<file path="config.mk">
export PLATFORM = asap7
export DESIGN_NAME = sap_sequencer
export DESIGN_NICKNAME = d
export VERILOG_FILES = /design/src/rtl/sap_pkg.sv /design/src/rtl/sap_ctrl_decode.sv /design/src/rtl/sap_sequencer.sv
export SDC_FILE = /design/constraint.sdc
export NUM_CORES = 1
export LEC_CHECK = 0
export ABC_CLOCK_PERIOD_IN_PS = 305
export BUFFER_PORTS_ARGS = -buffer_cell BUFx2_ASAP7_75t_R
export CAP_MARGIN = 30
export CORE_UTILIZATION = 48
export CORNER = WC
export CTS_BUF_LIST = BUFx4_ASAP7_75t_R
export CTS_CLUSTER_SIZE = 10
export DETAILED_ROUTE_END_ITERATION = 16
export GPL_ROUTABILITY_DRIVEN = 0
export PLACE_DENSITY = 0.9
export SETUP_SLACK_MARGIN = 15.0
export SLEW_MARGIN = 20
export SYNTH_ARGS = -nofsm -noshare
export SYNTH_HDL_FRONTEND = slang
export SYNTH_SLANG_ARGS = --single-unit
</file>
<file path="constraint.sdc">
# times in ps, capacitances in fF
create_clock -name clk -period 305 [get_ports clk]
set_input_delay 30.5 -clock clk [delete_from_list [all_inputs] [get_ports clk]]
set_output_delay 30.5 -clock clk [all_outputs]
set_load 5 [all_outputs]
</file>
<file path="src/rtl/sap_pkg.sv">
// Shared opcodes, sequencer state encoding and control-word layout for the
// 8-bit bus/accumulator/ALU datapath sequencer.
package sap_pkg;

   localparam logic [2:0] OP_NOP  = 3'b000;
   localparam logic [2:0] OP_LDA  = 3'b001;
   localparam logic [2:0] OP_LDB  = 3'b010;
   localparam logic [2:0] OP_ADD  = 3'b011;
   localparam logic [2:0] OP_SUB  = 3'b100;
   localparam logic [2:0] OP_ADDI = 3'b101;
   localparam logic [2:0] OP_SUBI = 3'b110;
   localparam logic [2:0] OP_HLT  = 3'b111;

   typedef enum logic [2:0] {
      S_IDLE  = 3'd0,
      S_EXN   = 3'd1,
      S_LDI_A = 3'd2,
      S_LDI_B = 3'd3,
      S_WAIT  = 3'd4,
      S_ALU   = 3'd5,
      S_HALT  = 3'd6
   } state_t;

   // Load strobes are active low; everything else is active high.
   typedef struct packed {
      logic imm_oe;
      logic ea;
      logic eb;
      logic eu;
      logic sub;
      logic nla;
      logic nlb;
   } ctrl_t;

   localparam ctrl_t CTRL_IDLE = '{imm_oe: 1'b0, ea: 1'b0, eb: 1'b0, eu: 1'b0,
                                   sub: 1'b0, nla: 1'b1, nlb: 1'b1};

endpackage

</file>
<file path="src/rtl/sap_ctrl_decode.sv">
// Combinational map from sequencer state and latched opcode to the datapath
// control word. Only one bus driver and at most one load strobe per state.
module sap_ctrl_decode
   import sap_pkg::*;
(
   input  state_t     state,
   input  logic [2:0] op,
   output ctrl_t      ctrl
);

   logic is_sub;

   // SUB and SUBI keep the subtract select high from the first settle cycle on.
   assign is_sub = (op == OP_SUB) || (op == OP_SUBI);

   // Decode the control word; idle values first so every state is covered.
   always_comb begin
      ctrl = CTRL_IDLE;
      case (state)
         S_LDI_A: begin
            ctrl.imm_oe = 1'b1;
            ctrl.nla    = 1'b0;
         end
         S_LDI_B: begin
            ctrl.imm_oe = 1'b1;
            ctrl.nlb    = 1'b0;
         end
         S_WAIT: begin
            ctrl.sub = is_sub;
         end
         S_ALU: begin
            ctrl.eu  = 1'b1;
            ctrl.sub = is_sub;
            ctrl.nla = 1'b0;
         end
         default: ;
      endcase
   end

endmodule

</file>
<file path="src/rtl/sap_sequencer.sv">
// Instruction sequencer for the bus/accumulator/ALU datapath. Accepts one
// instruction per valid/ready handshake, steps through its micro-steps with
// Moore-decoded strobes, captures ALU flags and pulses done on completion.
module sap_sequencer
   import sap_pkg::*;
#(
   parameter int WIDTH    = 8,
   parameter int ALU_WAIT = 0
) (
   input  logic             clk,
   input  logic             rst_n,
   input  logic             instr_valid,
   output logic             instr_ready,
   input  logic [2:0]       instr_op,
   input  logic [WIDTH-1:0] instr_imm,
   output logic             imm_oe,
   output logic [WIDTH-1:0] imm_out,
   output logic             nLa,
   output logic             nLb,
   output logic             Ea,
   output logic             Eb,
   output logic             Eu,
   output logic             sub,
   input  logic             cf,
   input  logic             zf,
   output logic             cf_q,
   output logic             zf_q,
   output logic             done,
   output logic             halted
);

   // ALU_WAIT of 0 bypasses the settle state entirely.
   localparam logic [1:0] WAIT_LOAD = (ALU_WAIT > 0) ? 2'(ALU_WAIT - 1) : 2'd0;
   localparam state_t     ALU_ENTRY = (ALU_WAIT == 0) ? S_ALU : S_WAIT;

   state_t     state;
   state_t     state_nxt;
   logic [2:0] op_q;
   logic [1:0] wait_cnt;
   logic       xfer;
   logic       op_is_imm_alu;
   ctrl_t      ctrl;

   assign instr_ready   = (state == S_IDLE);
   assign xfer          = instr_valid && instr_ready;
   assign halted        = (state == S_HALT);
   assign op_is_imm_alu = (op_q == OP_ADDI) || (op_q == OP_SUBI);

   // Next-state selection: dispatch on accept, chain ADDI/SUBI into the ALU path.
   always_comb begin
      state_nxt = state;
      case (state)
         S_IDLE: begin
            if (xfer) begin
               case (instr_op)
                  OP_NOP:                    state_nxt = S_EXN;
                  OP_LDA:                    state_nxt = S_LDI_A;
                  OP_LDB, OP_ADDI, OP_SUBI:  state_nxt = S_LDI_B;
                  OP_ADD, OP_SUB:            state_nxt = ALU_ENTRY;
                  OP_HLT:                    state_nxt = S_HALT;
                  default:                   state_nxt = S_IDLE;
               endcase
            end
         end
         S_LDI_B: state_nxt = op_is_imm_alu ? ALU_ENTRY : S_IDLE;
         S_WAIT:  if (wait_cnt == 2'd0) state_nxt = S_ALU;
         S_EXN, S_LDI_A, S_ALU: state_nxt = S_IDLE;
         S_HALT:  state_nxt = S_HALT;
         default: state_nxt = S_IDLE;
      endcase
   end

   // Control registers: state, settle counter, immediate latch, flags, done pulse.
   always_ff @(posedge clk) begin
      if (!rst_n) begin
         state    <= S_IDLE;
         wait_cnt <= 2'd0;
         imm_out  <= '0;
         cf_q     <= 1'b0;
         zf_q     <= 1'b0;
         done     <= 1'b0;
      end else begin
         state <= state_nxt;
         done  <= (state != S_IDLE) && (state_nxt == S_IDLE);
         if (xfer) begin
            imm_out <= instr_imm;
         end
         if ((state_nxt == S_WAIT) && (state != S_WAIT)) begin
            wait_cnt <= WAIT_LOAD;
         end else if (state == S_WAIT) begin
            wait_cnt <= wait_cnt - 2'd1;
         end
         if (state == S_ALU) begin
            cf_q <= cf;
            zf_q <= zf;
         end
      end
   end

   // Opcode latch; only meaningful while an instruction is in flight.
   always_ff @(posedge clk) begin
      if (xfer) begin
         op_q <= instr_op;
      end
   end

   sap_ctrl_decode u_decode (
      .state (state),
      .op    (op_q),
      .ctrl  (ctrl)
   );

   assign imm_oe = ctrl.imm_oe;
   assign Ea     = ctrl.ea;
   assign Eb     = ctrl.eb;
   assign Eu     = ctrl.eu;
   assign sub    = ctrl.sub;
   assign nLa    = ctrl.nla;
   assign nLb    = ctrl.nlb;

endmodule

</file>
==> flow_summary.ini, run 1 <==
[floorplanning]
rows = 19
die_w_um = 7.46
die_h_um = 7.46
ios = 36
die_area_um2 = 55.7
start_util_pct = 51.7
fp.coreArea_um2 = 27.7

[synthesis]
ys.warnings.count = 1
synthArstFlopShare_pct = 0
yosysUniqueCellTypes = 24
synth_area_leaders = DFFHQNx1 (39%), OA211x2 (9.0%), BUFx6f (8.1%)
synth_commonest_cells = DFFHQNx1 (19), INVx1 (19), OR2x2 (12), OA211x2 (11), BUFx6f (8)
avgSynthCellArea_um2 = 0.128
ys_ff_latch = 19
synthesis.area_um2 = 14.3
netlist_instances = 112
yosys.area.top_type_share_pct = 38.7
synth_top_flop_cell = DFFHQNx1
yosys.area.top_type = DFFHQNx1
yosysSeqAreaShare_pct = 38.7

[power]
report.power.total_uw = 166
switching_share_pct = 29.9
seq_power_share_pct = 43.8
pwr_density_cell_nw_per_um2 = 8990
internal_power_uw = 116
ir_worst_vdd_mv = 5.46
clockPowerShare_pct = 21.1
leakagePower_uw = 0.248
net-switching-power_uw = 49.6
pwr-share-comb_pct = 35.1

[route]
drcViolationCount = 0
via_per_inst = 5.63
wl_um = 294
wire_per_inst_um = 1.52
vias = 1092
firstDrtPassIters = 2
drt.antenna.violating_nets = 0
drt_iter0_drc = 38

[clocking]
cts_root_buffer = BUFx4
clk_path_buf_depth = 2
clkTransAtPathRegs_ps = 31
cts_buffers = 3
cts_tree = built
cts.sinks = 19
htreeDepth = 1
clkLatencyLatePin_ps = 72

[sta]
rsz0062_at_grt = yes
worst_pin_slew_ps = 77.2
timing.slew.headroom_pct = 75.9
holdWs_ps = 14.3
fin_skew_ps = 3.55
fin_crit_ps = 342
max_freq_ghz = 2.93
slew_viol_final = 0
fin_crit_sh_pct = 112
setup-violations-final = 20
finalHoldViolCount = 0
fin_ws_ps = -36.8

[critical_path]
crit_path_end_kind = primary output
crit_fanout = 3
worst-setup-path-type = reg -> out
start_kind = register
critPathRequiredTime_ps = 275
crit_arrival_ps = 311
rrSetupSlack_ps = -32

[placement]
place_area_um2 = 16.2
io_buffers = 33
detailed_place_hpwl_um = 207

[outcome]
status = finished, violations left
failed_checks = negative setup slack

[finish]
drive_above_1_share_pct = 62.8
diodes = 0
layout.nets = 173
stdcell_area_um2 = 18.5
utilization_pct = 66.7
synthToLayoutAreaGrowth_pct = 29.0
fillers = 137

[global_routing]
overflow = 0
grt_util_all_layers_pct = 6.60
grt_max_degree = 17
grt_pass1_wl_um = 483
grt_pass1_vias = 1057

[flow_run]
cap_violations = 0

[worst_hold_path]
hold_class = in -> reg
per-layer routing:
| layer | track usage (%) | wire, µm |
|---|---|---|
| M2 | 12.2 | 97 |
| M3 | 14.4 | 155 |
| M4 | 2.10 | 24 |
| M5 | 3.33 | 17 |
| M6 | 0 | 0 |
| M7 | 0 | 0 |
worst paths after layout:
kind,from,cells past startpoint,to
worst min register to register,op_q[2],2,op_q[2]
worst max register to register,state[2],5,imm_out[4]
worst max-delay path,state[1],4,nLb
worst min-delay path,rst_n,2,done
state kept, by name (all words and copies together) (netlist names):
signal,flops
cf_q,1
wait_cnt,2
zf_q,1
imm_out,8
done,1
op_q,3
state,3
critical path, stage by stage, from the launching register on:
cell and delay (ps):
DFFHQNx1 91, BUFx3 41, BUFx6f 27, OR3x1 42, BUFx3 37
cells by family (layout without fill, tap and decap cells):
family / Yosys count / count (layout) / share of synthesized area (%)
XOR/XNOR: 3 / 3 / 3.36
buffers and inverters: 36 / 78 / 20.2
flip-flops: 19 / 19 / 38.7
AO/OA/AOI/OAI: 22 / 22 / 16.9
other: 1 / 2 / 0.305
AND/OR/NAND/NOR: 31 / 32 / 20.6
power by group through the flow:
stage	Clock (µW)	Sequential, µW	Combinational [µW]
2_1_floorplan	0	74.6	49.2
3_3_place_gp	0	74.7	49.1
5_1_grt	37.1	73.1	60.5
4_1_cts	35.3	72.7	56.1
3_5_place_dp	0	74.8	50.0
6_report	35.1	72.7	58.2
final cells by class:
type | count | area (µm²) | share of cell area [%]
Multi-Input combinational cell | 57 | 5.99 | 32.4
Inverter | 19 | 0.875 | 4.74
Sequential cell | 19 | 5.54 | 30.0
Tap cell | 38 | 1.11 | 6.00
Timing Repair Buffer | 55 | 4.46 | 24.2
Clock buffer | 4 | 0.408 | 2.21
Tie cell | 2 | 0.0875 | 0.474
cell usage in the layout (no fill, tap or decap), types with 2 or more instances in the layout:
master and instances:
BUFx2 42, DFFHQNx1 19, INVx1 16, OR2x2 12
OA211x2 11, BUFx3 8, AND3x1 4, OA21x2 4
BUFx4 4, BUFx6f 4, INVx2 3, AND2x2 3
AOI21x1 3, NAND2x1 3, AO21x1 3, OR3x1 2
AND4x1 2, NAND2x2 2, XNOR2x2 2, NOR2x1 2
TIELOx1 2
what timing repair did:
| item | in CTS | in global routing |
|---|---|---|
| setup buffers | 13 | 2 |
| hold endpoints to repair | 2 | 0 |
| gates resized for setup | 17 | 4 |
| pin swaps | 5 | 1 |
| hold buffers | 2 | 0 |
| cloned | 0 | 1 |
| endpoints found under the setup margin | 21 | 24 |
through the flow:
stage | TNS, ps | setup slack [ps] | instances
3_3_place_gp | 0 | 11.1 | 172
2_1_floorplan | -362 | -42.6 | 113
4_1_cts | -365 | -33.1 | 191
5_1_grt | -713 | -44.3 | 194
6_report | -535 | -36.8 | 194
3_5_place_dp | 0 | 3.68 | 172
Power figures use the tool's default switching activity.
==> run 2: changes to the inputs <==
Settings changed: ABC_CLOCK_PERIOD_IN_PS 305 to not set, BUFFER_PORTS_ARGS -buffer_cell BUFx2_ASAP7_75t_R to not set, CORE_UTILIZATION 48 to 57, DONT_BUFFER_PORTS set to 1, PLACE_DENSITY 0.9 to 0.89.
==> flow_summary.ini, run 2 (synthesis gave the netlist of run 1 again) <==
[finish]
synthToLayoutAreaGrowth_pct = 15.9
drive_above_1_share_pct = 56.5
diodes = 0
utilization_pct = 68.7
regMostFlops = imm_out
final_common_cell = DFFHQNx1
largestRegisters = imm_out x8, op_q x3, state x3
mostFrequentLayoutCells = DFFHQNx1 (19), BUFx2 (18), INVx1 (17)
layout.nets = 148
largest_register_ffs = 8

[power]
clockPowerShare_pct = 21.1
pwr_density_cell_nw_per_um2 = 9500
internal_power_uw = 108
ir_worst_vdd_mv = 4.73
report.power.total_uw = 158
seq_power_share_pct = 45.7
net-switching-power_uw = 49.0
leakagePower_uw = 0.214
pwr-share-comb_pct = 33.1
switching_share_pct = 31.1

[sta]
setup-violations-final = 18
max_freq_ghz = 2.90
fin_crit_sh_pct = 113
fin_ws_ps = -40.0
fin_skew_ps = 3.67
worst_pin_slew_ps = 94.2
finalHoldViolCount = 0
fin_crit_ps = 345
rsz0062_at_grt = yes
holdWs_ps = 2.74
timing.slew.headroom_pct = 70.6
slew_viol_final = 0

[critical_path]
critPathRequiredTime_ps = 275
crit_fanout = 3
crit_arrival_ps = 314
crit_path_end_kind = primary output
worst-setup-path-type = reg -> out
start_kind = register

[clocking]
clkTransAtPathRegs_ps = 33
clkLatencyLatePin_ps = 75
clk_path_buf_depth = 2
cts_root_buffer = BUFx4
cts_tree = built
cts_buffers = 3
htreeDepth = 1
cts.sinks = 19

[placement]
place_ws_ps = -2.13
io_buffers = 0
detailed_place_hpwl_um = 189

[floorplanning]
rows = 18
start_util_pct = 59.3
die_area_um2 = 49.2
die_h_um = 7.01
die_w_um = 7.01
fp.coreArea_um2 = 24.1
ios = 36

[global_routing]
grt_util_all_layers_pct = 6.81
overflow = 0
grt_pass1_wl_um = 416
grt_pass1_vias = 891
grt_max_degree = 17

[route]
via_per_inst = 5.79
drt_iter0_drc = 23
firstDrtPassIters = 4
drcViolationCount = 0
vias = 967
wl_m4_um = 35
wl_m3_um = 121
wl_um = 269
wire_per_inst_um = 1.61
wl_m2_um = 94
drt.antenna.violating_nets = 0

[outcome]
status = finished, violations left
failed_checks = negative setup slack

[worst_hold_path]
hold_class = in -> reg

[flow_run]
cap_violations = 0
run 2: cell types whose count changed in the layout (fill, tap and decap cells not counted), sizes merged:
cell	delta
BUF	-26
INV	+1
run 2: worst max-delay path, stage by stage, from the launching register on:
cell      delay (ps)
DFFHQNx1          93
BUFx3             40
OR3x1             50
INVx2             22
BUFx4f            35
run 2: per-layer routing:
layer	share of wire [%]	GRT usage, %
M4	13	3.20
M6	0	0
M2	35	14.5
M3	45	12.7
M7	0	0
M5	6.7	3.27
run 2: stage by stage:
| stage | cells | instance area [µm²] | TNS, ps |
|---|---|---|---|
| 2_1_floorplan | 113 | 14.4 | -362 |
| 3_3_place_gp | 142 | 14.1 | 0 |
| 3_5_place_dp | 142 | 14.1 | -5.60 |
| 4_1_cts | 166 | 16.4 | -196 |
| 5_1_grt | 167 | 16.6 | -457 |
| 6_report | 167 | 16.6 | -267 |
run 2: final timing paths:
kind | cells after the start | slack, ps | startpoint | endpoint
max | 4 | -40 | state[2] | Eu
min | 3 | 3 | instr_valid | op_q[2]
max reg2reg | 5 | -12 | state[1] | imm_out[5]
min reg2reg | 2 | 104 | op_q[2] | op_q[2]
run 2: what timing repair did:
item | CTS | global route
endpoints found under the hold margin | 19 | 0
setup buffers | 12 | 1
resized for setup | 20 | 2
hold buffers | 7 | 0
gates cloned | 1 | 0
pin swaps | 7 | 3
setup endpoints to repair | 19 | 24
run 2: layout make-up:
class	count	area (µm²)
fillers	129	7.55
repair buffers	30	2.60
clock inverters	1	0.0583
well taps	36	1.05
multi-input cells	57	6.08
clock buffers	3	0.306
inverters	19	0.875
flip-flops and latches	19	5.54
tie cells	2	0.0875
run 2: power groups by stage:
| stage | Sequential, µW | Combinational, µW | Clock [µW] |
|---|---|---|---|
| 2_1_floorplan | 74.6 | 49.2 | 0 |
| 3_3_place_gp | 74.5 | 41.6 | 0 |
| 3_5_place_dp | 74.5 | 42.3 | 0 |
| 4_1_cts | 72.0 | 51.5 | 33.1 |
| 5_1_grt | 72.3 | 54.1 | 35.5 |
| 6_report | 72.1 | 52.2 | 33.3 |
